--- src/rtl/uart_hex_dump_if.sv ---
// Byte-stream and transmitter handshake bundle for uart_hex_dump.
// The DUT side uses the slave modport; the environment uses master.
interface uart_hex_dump_if #(
  parameter int FIFO_DEPTH = 16
);
  localparam int LW = $clog2(FIFO_DEPTH) + 1;

  logic          in_valid;
  logic [7:0]    in_data;
  logic          tx_busy;
  logic          tx_en;
  logic [7:0]    tx_data;
  logic          overflow;
  logic [LW-1:0] level;
  logic          idle;

  modport master (
    output in_valid, in_data, tx_busy,
    input  tx_en, tx_data, overflow, level, idle
  );

  modport slave (
    input  in_valid, in_data, tx_busy,
    output tx_en, tx_data, overflow, level, idle
  );
endinterface

--- src/rtl/uart_hex_dump.sv ---
// Buffers received bytes and re-emits them as spaced ASCII hex pairs with CR LF line breaks.
// Define UART_HEX_DUMP_ADDR_EN to prefix each line with a 4-digit offset, a colon and a space.
module uart_hex_dump #(
  parameter int BYTES_PER_LINE = 8,
  parameter int FIFO_DEPTH     = 16,
  parameter int UPPERCASE      = 1
) (
  input logic            CLK,
  input logic            RST,
  uart_hex_dump_if.slave bus
);
  // state | meaning
  // IDLE  | nothing in flight; pops a byte once the FIFO has one and tx is free
  // NEXT  | present the character at pos_q and pulse tx_en
  // ACK   | wait for the transmitter to report busy
  // DONE  | wait for busy to drop, then advance position or fetch the next byte
  typedef enum logic [1:0] {S_IDLE, S_NEXT, S_ACK, S_DONE} state_t;

  localparam int         AW       = $clog2(FIFO_DEPTH);
  localparam logic [7:0] LAST_COL = 8'(BYTES_PER_LINE - 1);
  // Positions 0..5 are the offset prefix; they exist only with the offset column.
  localparam logic [3:0] POS_HI   = 4'd6;
  localparam logic [3:0] POS_LO   = 4'd7;
  localparam logic [3:0] POS_SEP  = 4'd8;
  localparam logic [3:0] POS_LF   = 4'd9;

  function automatic logic [7:0] hex_char(input logic [3:0] n, input logic upper);
    if (n < 4'd10)  return 8'h30 + {4'h0, n};
    else if (upper) return 8'h37 + {4'h0, n};
    else            return 8'h57 + {4'h0, n};
  endfunction

  state_t        state_q, state_d;
  logic [3:0]    pos_q, pos_d;
  logic [7:0]    col_q, col_d;
  logic [7:0]    byte_q, byte_d;
  logic [7:0]    txd_q, txd_d;
  logic [7:0]    ch;
  logic          pop, take, tx_en_c;

  logic [7:0]    mem [FIFO_DEPTH];
  logic [AW-1:0] wr_ptr, rd_ptr;
  logic [AW:0]   count;
  logic          full, empty, push, overflow_q;

`ifdef UART_HEX_DUMP_ADDR_EN
  logic [15:0]   off_q, off_d;
  logic [15:0]   addr_q, addr_d;
`endif

  assign empty = (count == '0);
  assign full  = (count == (AW+1)'(FIFO_DEPTH));
  // A pop in the same cycle frees a slot, so a full FIFO can still accept.
  assign push  = bus.in_valid && (!full || pop);

  always_ff @(posedge CLK or posedge RST) begin
    if (RST) begin
      wr_ptr     <= '0;
      rd_ptr     <= '0;
      count      <= '0;
      overflow_q <= 1'b0;
    end else begin
      if (push) wr_ptr <= wr_ptr + 1'b1;
      if (pop)  rd_ptr <= rd_ptr + 1'b1;
      if (push && !pop)      count <= count + 1'b1;
      else if (pop && !push) count <= count - 1'b1;
      if (bus.in_valid && !push) overflow_q <= 1'b1;
    end
  end

  always_ff @(posedge CLK) begin
    if (push) mem[wr_ptr] <= bus.in_data;
  end

  always_comb begin
    ch = 8'h20;
    case (pos_q)
`ifdef UART_HEX_DUMP_ADDR_EN
      4'd0:    ch = hex_char(addr_q[15:12], 1'b1);
      4'd1:    ch = hex_char(addr_q[11:8],  1'b1);
      4'd2:    ch = hex_char(addr_q[7:4],   1'b1);
      4'd3:    ch = hex_char(addr_q[3:0],   1'b1);
      4'd4:    ch = 8'h3A;
      4'd5:    ch = 8'h20;
`endif
      POS_HI:  ch = hex_char(byte_q[7:4], UPPERCASE != 0);
      POS_LO:  ch = hex_char(byte_q[3:0], UPPERCASE != 0);
      POS_SEP: ch = (col_q == LAST_COL) ? 8'h0D : 8'h20;
      POS_LF:  ch = 8'h0A;
      default: ch = 8'h20;
    endcase
  end

  always_ff @(posedge CLK or posedge RST) begin
    if (RST) begin
      state_q <= S_IDLE;
      pos_q   <= POS_HI;
      col_q   <= 8'h00;
      byte_q  <= 8'h00;
      txd_q   <= 8'h00;
`ifdef UART_HEX_DUMP_ADDR_EN
      off_q   <= 16'h0000;
      addr_q  <= 16'h0000;
`endif
    end else begin
      state_q <= state_d;
      pos_q   <= pos_d;
      col_q   <= col_d;
      byte_q  <= byte_d;
      txd_q   <= txd_d;
`ifdef UART_HEX_DUMP_ADDR_EN
      off_q   <= off_d;
      addr_q  <= addr_d;
`endif
    end
  end

  always_comb begin
    state_d = state_q;
    pos_d   = pos_q;
    col_d   = col_q;
    byte_d  = byte_q;
    txd_d   = txd_q;
    pop     = 1'b0;
    take    = 1'b0;
    tx_en_c = 1'b0;
`ifdef UART_HEX_DUMP_ADDR_EN
    off_d   = off_q;
    addr_d  = addr_q;
`endif
    case (state_q)
      S_IDLE: begin
        if (!empty && !bus.tx_busy) take = 1'b1;
      end
      S_NEXT: begin
        if (!bus.tx_busy) begin
          tx_en_c = 1'b1;
          txd_d   = ch;
          state_d = S_ACK;
        end
      end
      S_ACK: begin
        if (bus.tx_busy) state_d = S_DONE;
      end
      S_DONE: begin
        if (!bus.tx_busy) begin
          if (pos_q == POS_SEP && col_q == LAST_COL) begin
            pos_d   = POS_LF;
            state_d = S_NEXT;
          end else if (pos_q < POS_SEP) begin
            pos_d   = pos_q + 4'd1;
            state_d = S_NEXT;
          end else begin
            col_d = (pos_q == POS_LF) ? 8'h00 : col_q + 8'h01;
            if (!empty) take = 1'b1;
            else        state_d = S_IDLE;
          end
        end
      end
      default: state_d = S_IDLE;
    endcase

    if (take) begin
      pop     = 1'b1;
      byte_d  = mem[rd_ptr];
      state_d = S_NEXT;
`ifdef UART_HEX_DUMP_ADDR_EN
      addr_d  = off_q;
      off_d   = off_q + 16'h0001;
      pos_d   = (col_d == 8'h00) ? 4'd0 : POS_HI;
`else
      pos_d   = POS_HI;
`endif
    end
  end

  assign bus.tx_en    = tx_en_c;
  assign bus.tx_data  = tx_en_c ? ch : txd_q;
  assign bus.overflow = overflow_q;
  assign bus.level    = count;
  assign bus.idle     = empty && (state_q == S_IDLE);
endmodule

--- src/flat_wrapper.sv ---
// flat-port wrapper written by rule: the top's interface ports become plain ports
module uart_hex_dump_flat 
#(
  parameter int BYTES_PER_LINE = 8,
  parameter int FIFO_DEPTH     = 16,
  parameter int UPPERCASE      = 1
)
  (CLK, RST, bus_in_valid, bus_in_data, bus_tx_busy, bus_tx_en, bus_tx_data, bus_overflow, bus_level, bus_idle);
  uart_hex_dump_if #(.FIFO_DEPTH(FIFO_DEPTH)) bus_i ();
  input logic CLK;
  input logic RST;
  input wire logic [$bits(bus_i.in_valid)-1:0] bus_in_valid;
  input wire logic [$bits(bus_i.in_data)-1:0] bus_in_data;
  input wire logic [$bits(bus_i.tx_busy)-1:0] bus_tx_busy;
  output wire logic [$bits(bus_i.tx_en)-1:0] bus_tx_en;
  output wire logic [$bits(bus_i.tx_data)-1:0] bus_tx_data;
  output wire logic [$bits(bus_i.overflow)-1:0] bus_overflow;
  output wire logic [$bits(bus_i.level)-1:0] bus_level;
  output wire logic [$bits(bus_i.idle)-1:0] bus_idle;
  assign bus_i.in_valid = bus_in_valid;
  assign bus_i.in_data = bus_in_data;
  assign bus_i.tx_busy = bus_tx_busy;
  assign bus_tx_en = bus_i.tx_en;
  assign bus_tx_data = bus_i.tx_data;
  assign bus_overflow = bus_i.overflow;
  assign bus_level = bus_i.level;
  assign bus_idle = bus_i.idle;
  uart_hex_dump #(.BYTES_PER_LINE(BYTES_PER_LINE), .FIFO_DEPTH(FIFO_DEPTH), .UPPERCASE(UPPERCASE)) u_core (.CLK(CLK), .RST(RST), .bus(bus_i));
endmodule
--- config.mk ---
export PLATFORM = ihp-sg13g2
export DESIGN_NAME = uart_hex_dump_flat
export DESIGN_NICKNAME = d
export VERILOG_FILES = /design/src/rtl/uart_hex_dump_if.sv /design/src/rtl/uart_hex_dump.sv /design/src/flat_wrapper.sv
export SDC_FILE = /design/constraint.sdc
export NUM_CORES = 1
export LEC_CHECK = 0
export ABC_AREA = 1
export BUFFER_PORTS_ARGS = -buffer_cell sg13g2_buf_2
export CELL_PAD_IN_SITES_DETAIL_PLACEMENT = 0
export CELL_PAD_IN_SITES_GLOBAL_PLACEMENT = 2
export CORE_ASPECT_RATIO = 0.75
export CORE_MARGIN = 30
export CORE_UTILIZATION = 41
export CTS_BUF_LIST = sg13g2_buf_4 sg13g2_buf_8 sg13g2_buf_16
export CTS_CLUSTER_SIZE = 6
export DETAILED_ROUTE_END_ITERATION = 10
export PLACE_DENSITY_LB_ADDON = 0.1
export SLEW_MARGIN = 20
export SYNTH_ARGS = -nofsm -noshare
export SYNTH_HDL_FRONTEND = slang
export SYNTH_SLANG_ARGS = --single-unit
--- constraint.sdc ---
create_clock -name CLK -period 2.05 [get_ports CLK]
set_clock_uncertainty 0.15 [all_clocks]
set_input_delay 0.1025 -clock CLK [delete_from_list [all_inputs] [get_ports CLK]]
set_output_delay 0.1025 -clock CLK [all_outputs]
set_load 0.02 [all_outputs]
==> results of run 1 <==
-- kinds of logic after synthesis --
family	after synthesis	synth area share, %
buf+inv	118	5.43
mux	1	0.122
other cells	2	0.0974
xor+xnor	8	0.779
compound gates	237	15.0
simple gates	399	22.4
flops	171	56.2
-- state kept, by name, summed over array words and instances, names as in the netlist --
register,cells
u_core.mem,128
u_core.byte_q,8
u_core.col_q,8
u_core.txd_q,7
u_core.bus.level,5
u_core.pos_q,4
u_core.rd_ptr,4
u_core.wr_ptr,4
u_core.state_q,2
u_core.bus.overflow,1
-- layout make-up --
cell class	count	area (um^2)	area share, %
sequential	171	8380	46.2
multi-input combinational	645	5720	31.5
inverter	64	361	1.99
tie	129	936	5.16
clock buffer	49	1500	8.29
timing repair buffer	137	1190	6.54
clock inverter	11	59.9	0.330
-- through the flow --
step	power (uW)	worst slack, ns	instance area [um^2]	cells	utilization, %
floorplan	9390	0.480	15800	1063	-
global placement	10600	0.276	16400	1135	45.9
detailed placement	10600	0.271	16400	1135	45.9
CTS	14100	0.136	18100	1206	50.7
global route	14800	0.0170	18100	1206	50.8
finish	14000	0.201	18100	1206	50.8
-- repair_timing --
item | 4_1_cts | 5_1_grt
setup endpoints to repair | 0 | 6
hold buffers | 11 | 0
resized for setup | 0 | 2
hold endpoints to repair | 35 | 0
-- path summary, 6_finish.rpt --
path / end / from / cells after the start
min in group asynchronous: u_core.bus.level[0] / RST / 3
setup reg to reg: u_core.pos_q[3] / u_core.pos_q[0] / 13
hold reg to reg: u_core.bus.overflow / u_core.bus.overflow / 1
max in group asynchronous: u_core.pos_q[3] / RST / 5
hold / removal: u_core.bus.overflow / u_core.bus.overflow / 1
setup / recovery: bus_tx_data[0] / u_core.pos_q[1] / 10
-- worst max-delay path, cell delays in order, from the launching register on --
cell and delay [ns]:
dfrbpq_1 0.22, inv_1 0.08, nand3_1 0.17, nor2_2 0.11
inv_1 0.07, nor3_1 0.16, nand2_1 0.08, o21ai_1 0.05
nor3_1 0.07, a22oi_1 0.09, buf_2 0.13
-- layer usage --
| layer | up-vias | part of all wire (%) |
|---|---|---|
| Metal2 | 3103 | 46 |
| Metal3 | 42 | 53 |
| Metal5 | - | 0.023 |
| Metal4 | 2 | 0.66 |
| Metal1 | 3681 | - |
-- where the power goes --
group	switching, uW	internal (uW)	total [uW]
sequential	546	6580	7120
clock	1110	2330	3440
combinational	2170	1290	3460
-- placed cells by master (no fill, tap or decap), types with 2 or more instances in the layout --
cell type | netlist | routed
a21oi_1 | 53 | 53
a221oi_1 | 10 | 10
a22oi_1 | 14 | 14
and2_1 | 2 | 2
and3_1 | 7 | 7
buf_1 | 34 | 87
buf_16 | 0 | 16
buf_2 | 18 | 35
buf_4 | 1 | 4
buf_8 | 1 | 33
dfrbpq_1 | 171 | 171
dlygate4sd3_1 | 0 | 11
inv_1 | 59 | 70
inv_2 | 4 | 4
nand2_1 | 164 | 164
nand2_2 | 19 | 19
nand2b_1 | 53 | 53
nand3_1 | 68 | 68
nor2_1 | 51 | 50
nor2_2 | 2 | 3
nor2b_1 | 2 | 2
nor2b_2 | 2 | 2
nor3_1 | 22 | 21
nor3_2 | 4 | 5
nor4_1 | 2 | 2
o21ai_1 | 158 | 158
tiehi | 1 | 128
xnor2_1 | 8 | 8
==> results by group, run 1 <==
Global route
  • Initial antenna violation count: 0
  • Grt Metal4 use: 0%
  • Gr busiest metal: Metal2
  • Number of global-route vias before repair: 7236
  • Largest net degree at the start of global routing: 17
  • GRT Util Overall: 6.58%
  • First-pass GRT wire length: 47800 um
  • Metal2 GRT Util: 13.4%
  • Global route total overflow: 0
  • Metal3 Resource Use GR: 12.9%

STA
  • Setup violators final: 0
  • Tcrit/Tclk final: 90.2%
  • Slew headroom: 82.3%
  • Actual slew at the worst max-slew pin: 0.443 ns
  • Highest clock rate: about 0.54 GHz
  • RSZ-0062 raised after global routing: no
  • Tmin final: 1.85 ns
  • Setup TNS: 0 ns
  • Hold Slack: about 0.13 ns
  • Max-fanout violation count: 1
  • Final Hold Vio Count: 0
  • Slew Viols, Final: 0

Drt
  • DRC viols: 0
  • First DRT Iteration DRCs: 207
  • Vias: 6828
  • Metal2 Wirelength: 14300 um
  • First-pass DRT Iterations: 4
  • Post-Route WL: 30900 um
  • Wire length per cell: 25.6 um
  • Metal3 wire length: between 15000 and 20000 um
  • Metal4 routed WL: 203 um
  • Final ANT Viol Nets: 0
  • Via density per instance: 5.66

Logic synthesis
  • Distinct cells, synth: 32
  • Cell with the most instances after synthesis: dfrbpq_1
  • Top_reg_cell synth: dfrbpq_1
  • Mapped Area: between 10000 and 15000 um^2
  • Cells after synthesis: 936
  • Seq/Total Area, Yosys: a little under three fifths
  • Syn avg cell area: about 16 um^2
  • Share of the synthesized area in the top cell type: 56.2%
  • Yosys warns: 1
  • Synth top area cells: dfrbpq_1 (56%), o21ai_1 (9.6%), nand2_1 (8.0%), nand3_1 (4.1%), a21oi_1 (3.2%)
  • Post-synth top area cell: dfrbpq_1
  • Yosys reg bits: 171
  • Synth cell count leaders: dfrbpq_1 (171), nand2_1 (164), o21ai_1 (158)

Clocking
  • Setup Buffers After CTS: 0
  • CTS Buffer Depth: 3
  • Clock tree from TritonCTS: done
  • Sink Count: 171
  • Clock Pin Slew Worst Setup and Hold Paths: 0.03 ns
  • Total CTS buffers: 49
  • Root buf cell: buf_8
  • Worst skew pair latency: 0.37 ns
  • Htree depth: 5

Hold path
  • Hold WC Path Type: reg2reg

Layout
  • # diodes: 0
  • Area growth syn-to-layout: 21.7%
  • Fraction of layout cells with a size suffix above 1: 10.2%
  • Fillers: approximately 2100
  • Post-layout nets: 1209

Run status
  • Status: finished with violations
  • Failing checks: max-fanout violations

Place
  • I/O Buffers: 26
  • Gp weighted congestion: roughly 0.47
  • Final HPWL DP: 23700 um

Setup path
  • Critical Path AT: roughly 1.6 ns
  • Reg2Reg Setup Slack: 0.26 ns
  • CP Max Fanout: 5
  • Critical path class: reg2out
  • Crit path launch type: flop
  • Critical Path RT: 1.80 ns
  • Setup crit end kind: primary output

Floorplanning
  • I/O Pins: 28
  • Initial Util: 41.7%
  • Die ar.: 63100 um^2
  • Standard-cell rows: 43
  • CORE AREA: 35700 um^2
  • Die H: between 200 and 250 um
  • Tapcell Cnt: 0
  • Die Span X: 280 um

Power
  • PD cells: 773 nW/um^2
  • Pleak: ~1.2 uW
  • Maximum VDD drop: ~15 mV

Job
  • # Max-Cap Violations: 0
No activity file was read; power rests on OpenSTA's default activity.
==> run 2, diff against run 1 <==
HOLD_SLACK_MARGIN = 0.15   (was default)
==> results by group, run 2 (same netlist as run 1, synthesis figures left out) <==
Clocking
  • Total CTS buffers: 49 (unchanged)
  • Htree depth: 5 (unchanged)
  • CTS Buffer Depth: 3 (unchanged)
  • Root buf cell: buf_8 (unchanged)
  • Sink Count: 171 (unchanged)
  • Clock tree from TritonCTS: done (unchanged)
  • Clock Pin Slew Worst Setup and Hold Paths: 0.03 ns (about the same)
  • Worst skew pair latency: 0.37 ns (about the same)

Drt
  • DRC viols: 0 (unchanged)
  • Vias: 7148 (was 6828)
  • Post-Route WL: 32300 um (was 30900 um)
  • Via density per instance: 5.54 (was 5.66)
  • First-pass DRT Iterations: 4 (unchanged)
  • Wire length per cell: 25.0 um (was 25.6 um)
  • Final ANT Viol Nets: 0 (unchanged)
  • First DRT Iteration DRCs: 259 (was 207)

Setup path
  • Crit path launch type: flop (unchanged)
  • Critical Path AT: 1.59 ns (was 1.60 ns)
  • CP Max Fanout: 5 (unchanged)
  • Reg2Reg Setup Slack: 0.23 ns (was 0.26 ns)
  • FF-to-FF Start: u_core.pos_q[3] (was u_core.pos_q[0])
  • Reg2reg end: u_core.bus.overflow (was u_core.pos_q[3])
  • R2R depth: 11 (was 13)
  • Setup crit end kind: primary output (unchanged)
  • Critical Path RT: 1.80 ns (about the same)
  • Critical path class: reg2out (unchanged)

Floorplanning
  • Initial Util: 41.7% (unchanged)
  • Die H: 225 um (unchanged)
  • Die Span X: 280 um (unchanged)
  • I/O Pins: 28 (unchanged)
  • CORE AREA: 35700 um^2 (unchanged)
  • Standard-cell rows: 43 (unchanged)
  • Tapcell Cnt: 0 (unchanged)
  • Die ar.: 63100 um^2 (unchanged)

Job
  • # Max-Cap Violations: 0 (unchanged)

Power
  • PD cells: 761 nW/um^2 (was 773 nW/um^2)
  • Maximum VDD drop: 18.2 mV (was 15.4 mV)
  • Power Total: 14900 uW (was 14000 uW)
  • Pleak: 1.12 uW (was 1.19 uW)

STA
  • Highest clock rate: 0.543 GHz (was 0.541 GHz)
  • Tcrit/Tclk final: 89.8% (was 90.2%)
  • Setup TNS: 0 ns (unchanged)
  • Actual slew at the worst max-slew pin: 0.419 ns (was 0.443 ns)
  • Final Hold Vio Count: 0 (unchanged)
  • Tmin final: 1.84 ns (was 1.85 ns)
  • Setup violators final: 0 (unchanged)
  • Max-fanout violation count: 1 (unchanged)
  • Slew Viols, Final: 0 (unchanged)
  • Slew headroom: 83.3% (was 82.3%)
  • RSZ-0062 raised after global routing: no (unchanged)

Place
  • I/O Buffers: 26 (unchanged)
  • Gp weighted congestion: 0.471 (unchanged)
  • Placement Cell Area: 16400 um^2 (unchanged)
  • Final HPWL DP: 23700 um (unchanged)

Hold path
  • Hold Crit Depth: 2 (was 1)
  • Hold WC Path Type: reg2reg (unchanged)
  • Worst hold path startpoint: u_core.mem[6][6] (was u_core.bus.overflow)
  • Hold Path Sink: u_core.mem[6][6] (was u_core.bus.overflow)

Layout
  • Most frequent cells in the layout: dfrbpq_1 (171), nand2_1 (164), o21ai_1 (158), tiehi (128), dlygate4sd3_1 (96) (was dfrbpq_1 (171), nand2_1 (164), o21ai_1 (158), tiehi (128), buf_1 (87))
  • Max reg flops: 128 (unchanged)
  • Most common cell after layout, fill and taps aside: dfrbpq_1 (unchanged)
  • Top flop regs: u_core.mem: 128 flops, u_core.byte_q: 8 flops, u_core.col_q: 8 flops (unchanged)
  • Fraction of layout cells with a size suffix above 1: 9.53% (was 10.2%)
  • Footprint of the multi-input gates: 5720 um^2 (unchanged)
  • # diodes: 0 (unchanged)
  • Reg area: 8380 um^2 (unchanged)
  • Area growth syn-to-layout: 31.0% (was 21.7%)
  • Fillers: 2073 (was 2125)
  • Post-layout nets: 1294 (was 1209)
  • Biggest register: u_core.mem (unchanged)
  • Fin area: 19500 um^2 (was 18100 um^2)

Global route
  • Initial antenna violation count: 0 (unchanged)
  • Grt Metal4 use: 0% (unchanged)
  • Largest net degree at the start of global routing: 17 (unchanged)
  • Global route total overflow: 0 (unchanged)
  • Number of global-route vias before repair: 7646 (was 7236)
  • GRT Util Overall: 6.90% (was 6.58%)
  • First-pass GRT wire length: 50600 um (was 47800 um)
  • Metal3 Resource Use GR: 13.2% (was 12.9%)
  • Metal2 GRT Util: 14.4% (was 13.4%)
  • Gr busiest metal: Metal2 (unchanged)

Run status
  • Failing checks: max-fanout violations (unchanged)
  • Status: finished with violations (unchanged)
==> run 2: changes by cell type in the layout (fill, tap and decap cells not counted), sizes merged <==
cell         delta
dlygate4sd3    +85
==> run 2: where the power goes <==
group | total (uW) | switching [uW] | internal (uW)
clock network | 3450 | 1120 | 2330
logic | 4340 | 2310 | 2030
registers | 7080 | 506 | 6570
total | 14900 | 3940 | 10900
==> run 2: worst max-delay path: stages, from the launching register on <==
cell and delay [ns]:
dfrbpq_1 0.21, inv_1 0.08, nand3_1 0.17, nor2_2 0.11, inv_1 0.07, nor3_1 0.16, nand2_1 0.08, o21ai_1 0.05
nor3_1 0.07, a22oi_1 0.08, buf_2 0.13
==> run 2: worst max path at each step <==
stage,startpoint,end,depth (start not counted)
6_report,u_core.pos_q[1],bus_tx_data[0],10
4_1_cts,u_core.state_q[0],bus_tx_data[3],6
2_1_floorplan,u_core.pos_q[3],u_core.mem[3][6],15
3_3_place_gp,u_core.rd_ptr[0],u_core.rd_ptr[3],7
3_5_place_dp,u_core.pos_q[3],u_core.bus.level[1],14
5_1_grt,u_core.pos_q[1],bus_tx_data[0],10
==> run 2: final cells by class <==
class / instances / area share, %
clock inverter: 11 / 0.307
inverter: 64 / 1.85
multi-input combinational: 645 / 29.3
timing repair buffer: 222 / 13.2
clock buffer: 49 / 7.70
sequential: 171 / 42.9
tie: 129 / 4.79
==> run 2: what timing repair did <==
action / CTS / global route
gates resized for setup: 0 / 2
endpoints found under the hold margin: 147 / 0
setup buffers: 0 / 0
hold buffers: 96 / 0
setup endpoints to repair: 0 / 6
==> run 2: per-layer routing <==
metal | vias to the layer above | wire (um)
Metal3 | 41 | 16800
Metal1 | 3854 | -
Metal4 | 0 | 254
Metal2 | 3253 | 15300
Metal5 | - | 0
==> run 2: through the flow <==
stage / util [%] / std cells / setup WS, ns / hold WS [ns]
5_1_grt: 54.7 / 1291 / 0.0179 / 0.160
3_5_place_dp: 45.9 / 1135 / 0.271 / 0.130
3_3_place_gp: 45.9 / 1135 / 0.276 / 0.126
4_1_cts: 54.6 / 1291 / 0.136 / 0.150
2_1_floorplan: - / 1063 / 0.480 / 0.0593
6_report: 54.7 / 1291 / 0.209 / 0.147
==> run 3, diff against run 2 <==
PLACE_DENSITY_LB_ADDON = 0.2   (was 0.1)
SLEW_MARGIN = default   (was 20)
==> results by group, run 3 (same netlist as run 1, synthesis figures left out) <==
Run status
  • Status: finished with violations (unchanged)
  • Failing checks: max-fanout violations (unchanged)

Clocking
  • Total CTS buffers: 49 (unchanged)
  • Worst skew pair latency: 0.38 ns (was 0.37 ns)
  • CTS Buffer Depth: 3 (unchanged)
  • Clock tree from TritonCTS: done (unchanged)
  • Htree depth: 5 (unchanged)
  • Sink Count: 171 (unchanged)
  • Root buf cell: buf_8 (unchanged)
  • Clock Pin Slew Worst Setup and Hold Paths: 0.03 ns (about the same)

Drt
  • First DRT Iteration DRCs: 258 (was 259)
  • Wire length per cell: 24.8 um (was 25.0 um)
  • First-pass DRT Iterations: 4 (unchanged)
  • DRC viols: 0 (unchanged)
  • Via density per instance: 5.62 (was 5.54)
  • Post-Route WL: 31900 um (was 32300 um)
  • Vias: 7225 (was 7148)
  • Final ANT Viol Nets: 0 (unchanged)

Layout
  • Area growth syn-to-layout: 30.2% (was 31.0%)
  • Fraction of layout cells with a size suffix above 1: 9.64% (was 9.53%)
  • Post-layout nets: 1289 (was 1294)
  • Top flop regs: u_core.mem: 128 flops, u_core.byte_q: 8 flops, u_core.col_q: 8 flops (unchanged)
  • Max reg flops: 128 (unchanged)
  • # diodes: 0 (unchanged)
  • Most common cell after layout, fill and taps aside: dfrbpq_1 (unchanged)
  • Fin area: 19400 um^2 (was 19500 um^2)
  • Finished Layout Cells: 1286 (was 1291)
  • Most frequent cells in the layout: dfrbpq_1 (171), nand2_1 (162), o21ai_1 (158), tiehi (128), buf_1 (91) (was dfrbpq_1 (171), nand2_1 (164), o21ai_1 (158), tiehi (128), dlygate4sd3_1 (96))
  • Biggest register: u_core.mem (unchanged)

Floorplanning
  • Die Span X: 280 um (unchanged)
  • Die H: 225 um (unchanged)
  • Tapcell Cnt: 0 (unchanged)
  • Initial Util: 41.7% (unchanged)
  • Die ar.: 63100 um^2 (unchanged)
  • Standard-cell rows: 43 (unchanged)
  • CORE AREA: 35700 um^2 (unchanged)
  • I/O Pins: 28 (unchanged)

Place
  • I/O Buffers: 26 (unchanged)
  • Final HPWL DP: 23400 um (was 23700 um)
  • Gp weighted congestion: 0.479 (was 0.471)
  • Dpl cells: 1134 (was 1135)
  • Placement Cell Area: 16400 um^2 (about the same)

Hold path
  • Hold WC Path Type: reg2reg (unchanged)
  • Hold Crit Depth: 2 (unchanged)

Power
  • Maximum VDD drop: 10.8 mV (was 18.2 mV)
  • Pleak: 1.14 uW (was 1.12 uW)
  • PD cells: 766 nW/um^2 (was 761 nW/um^2)

STA
  • Slew Viols, Final: 0 (unchanged)
  • Tmin final: 1.87 ns (was 1.84 ns)
  • Setup TNS: 0 ns (unchanged)
  • Slew headroom: 84.8% (was 83.3%)
  • Max-fanout violation count: 1 (unchanged)
  • Final Hold Vio Count: 0 (unchanged)
  • Tcrit/Tclk final: 91.1% (was 89.8%)
  • Highest clock rate: 0.536 GHz (was 0.543 GHz)
  • Setup violators final: 0 (unchanged)
  • Actual slew at the worst max-slew pin: 0.381 ns (was 0.419 ns)
  • RSZ-0062 raised after global routing: no (unchanged)

Global route
  • Global route total overflow: 0 (unchanged)
  • Number of global-route vias before repair: 7854 (was 7646)
  • Largest net degree at the start of global routing: 17 (unchanged)
  • Initial antenna violation count: 0 (unchanged)
  • First-pass GRT wire length: 50500 um (was 50600 um)
  • GRT Util Overall: 6.84% (was 6.90%)

Setup path
  • Crit path launch type: flop (unchanged)
  • Critical Path RT: 2.15 ns (was 1.80 ns)
  • Critical path class: reg2reg (was reg2out)
  • CP Max Fanout: 5 (unchanged)
  • Critical Path AT: 1.97 ns (was 1.59 ns)
  • Setup crit end kind: flop (was primary output)
  • R2R depth: 11 (unchanged)

Job
  • # Max-Cap Violations: 0 (unchanged)
[run 3: final timing paths]
kind,start,slack [ns],to
setup reg to reg,u_core.pos_q[3],0.18,u_core.bus.overflow
hold reg to reg,u_core.mem[1][6],0.14,u_core.mem[1][6]
max in group asynchronous,RST,0.92,u_core.byte_q[0]
setup / recovery,u_core.pos_q[3],0.18,u_core.bus.overflow
hold / removal,u_core.mem[1][6],0.14,u_core.mem[1][6]
min in group asynchronous,RST,0.35,u_core.pos_q[1]
[run 3: critical path: stages, from the launching register on]
cell	delay [ns]
dfrbpq_1	0.22
nand2_2	0.07
inv_2	0.04
nand2_2	0.04
nor2_1	0.07
nand2_2	0.07
nand3_1	0.07
nand3_1	0.13
nand2b_1	0.11
dlygate4sd3_1	0.38
nand2b_1	0.04
dlygate4sd3_1	0.35
[run 3: final cells by class]
| class | instances | area [um^2] |
|---|---|---|
| Sequential cell | 171 | 8380 |
| Inverter | 64 | 361 |
| Timing Repair Buffer | 217 | 2450 |
| Tie cell | 129 | 936 |
| Clock buffer | 49 | 1500 |
| Multi-Input combinational cell | 645 | 5730 |
| Fill cell | 2046 | 16300 |
| Clock inverter | 11 | 59.9 |
[run 3: metrics by stage]
step	util [%]	power (uW)	hold WS, ns	setup WS (ns)
finish	54.3	14900	0.141	0.183
global route	54.3	15700	0.159	0.00143
CTS	54.2	14900	0.150	0.119
detailed placement	45.8	10600	0.128	0.189
global placement	45.8	10600	0.126	0.218
floorplan	-	9390	0.0593	0.480
[run 3: where the power goes]
part | switching [uW] | internal [uW]
Clock | 1140 | 2330
Sequential | 530 | 6570
Combinational | 2320 | 1970
[run 3: timing repair]
action                                  in CTS  in global routing
endpoints found under the hold margin      149                  0
endpoints found under the setup margin       0                  8
setup buffers                                0                  4
hold buffers                                88                  0
resized for setup                            0                  4
[run 3: per-layer routing]
metal	track usage [%]	up-vias	wire (um)
Metal1	-	3836	-
Metal2	14.1	3334	14900
Metal5	0	-	0
Metal3	13.2	55	16700
Metal4	0.0135	0	286
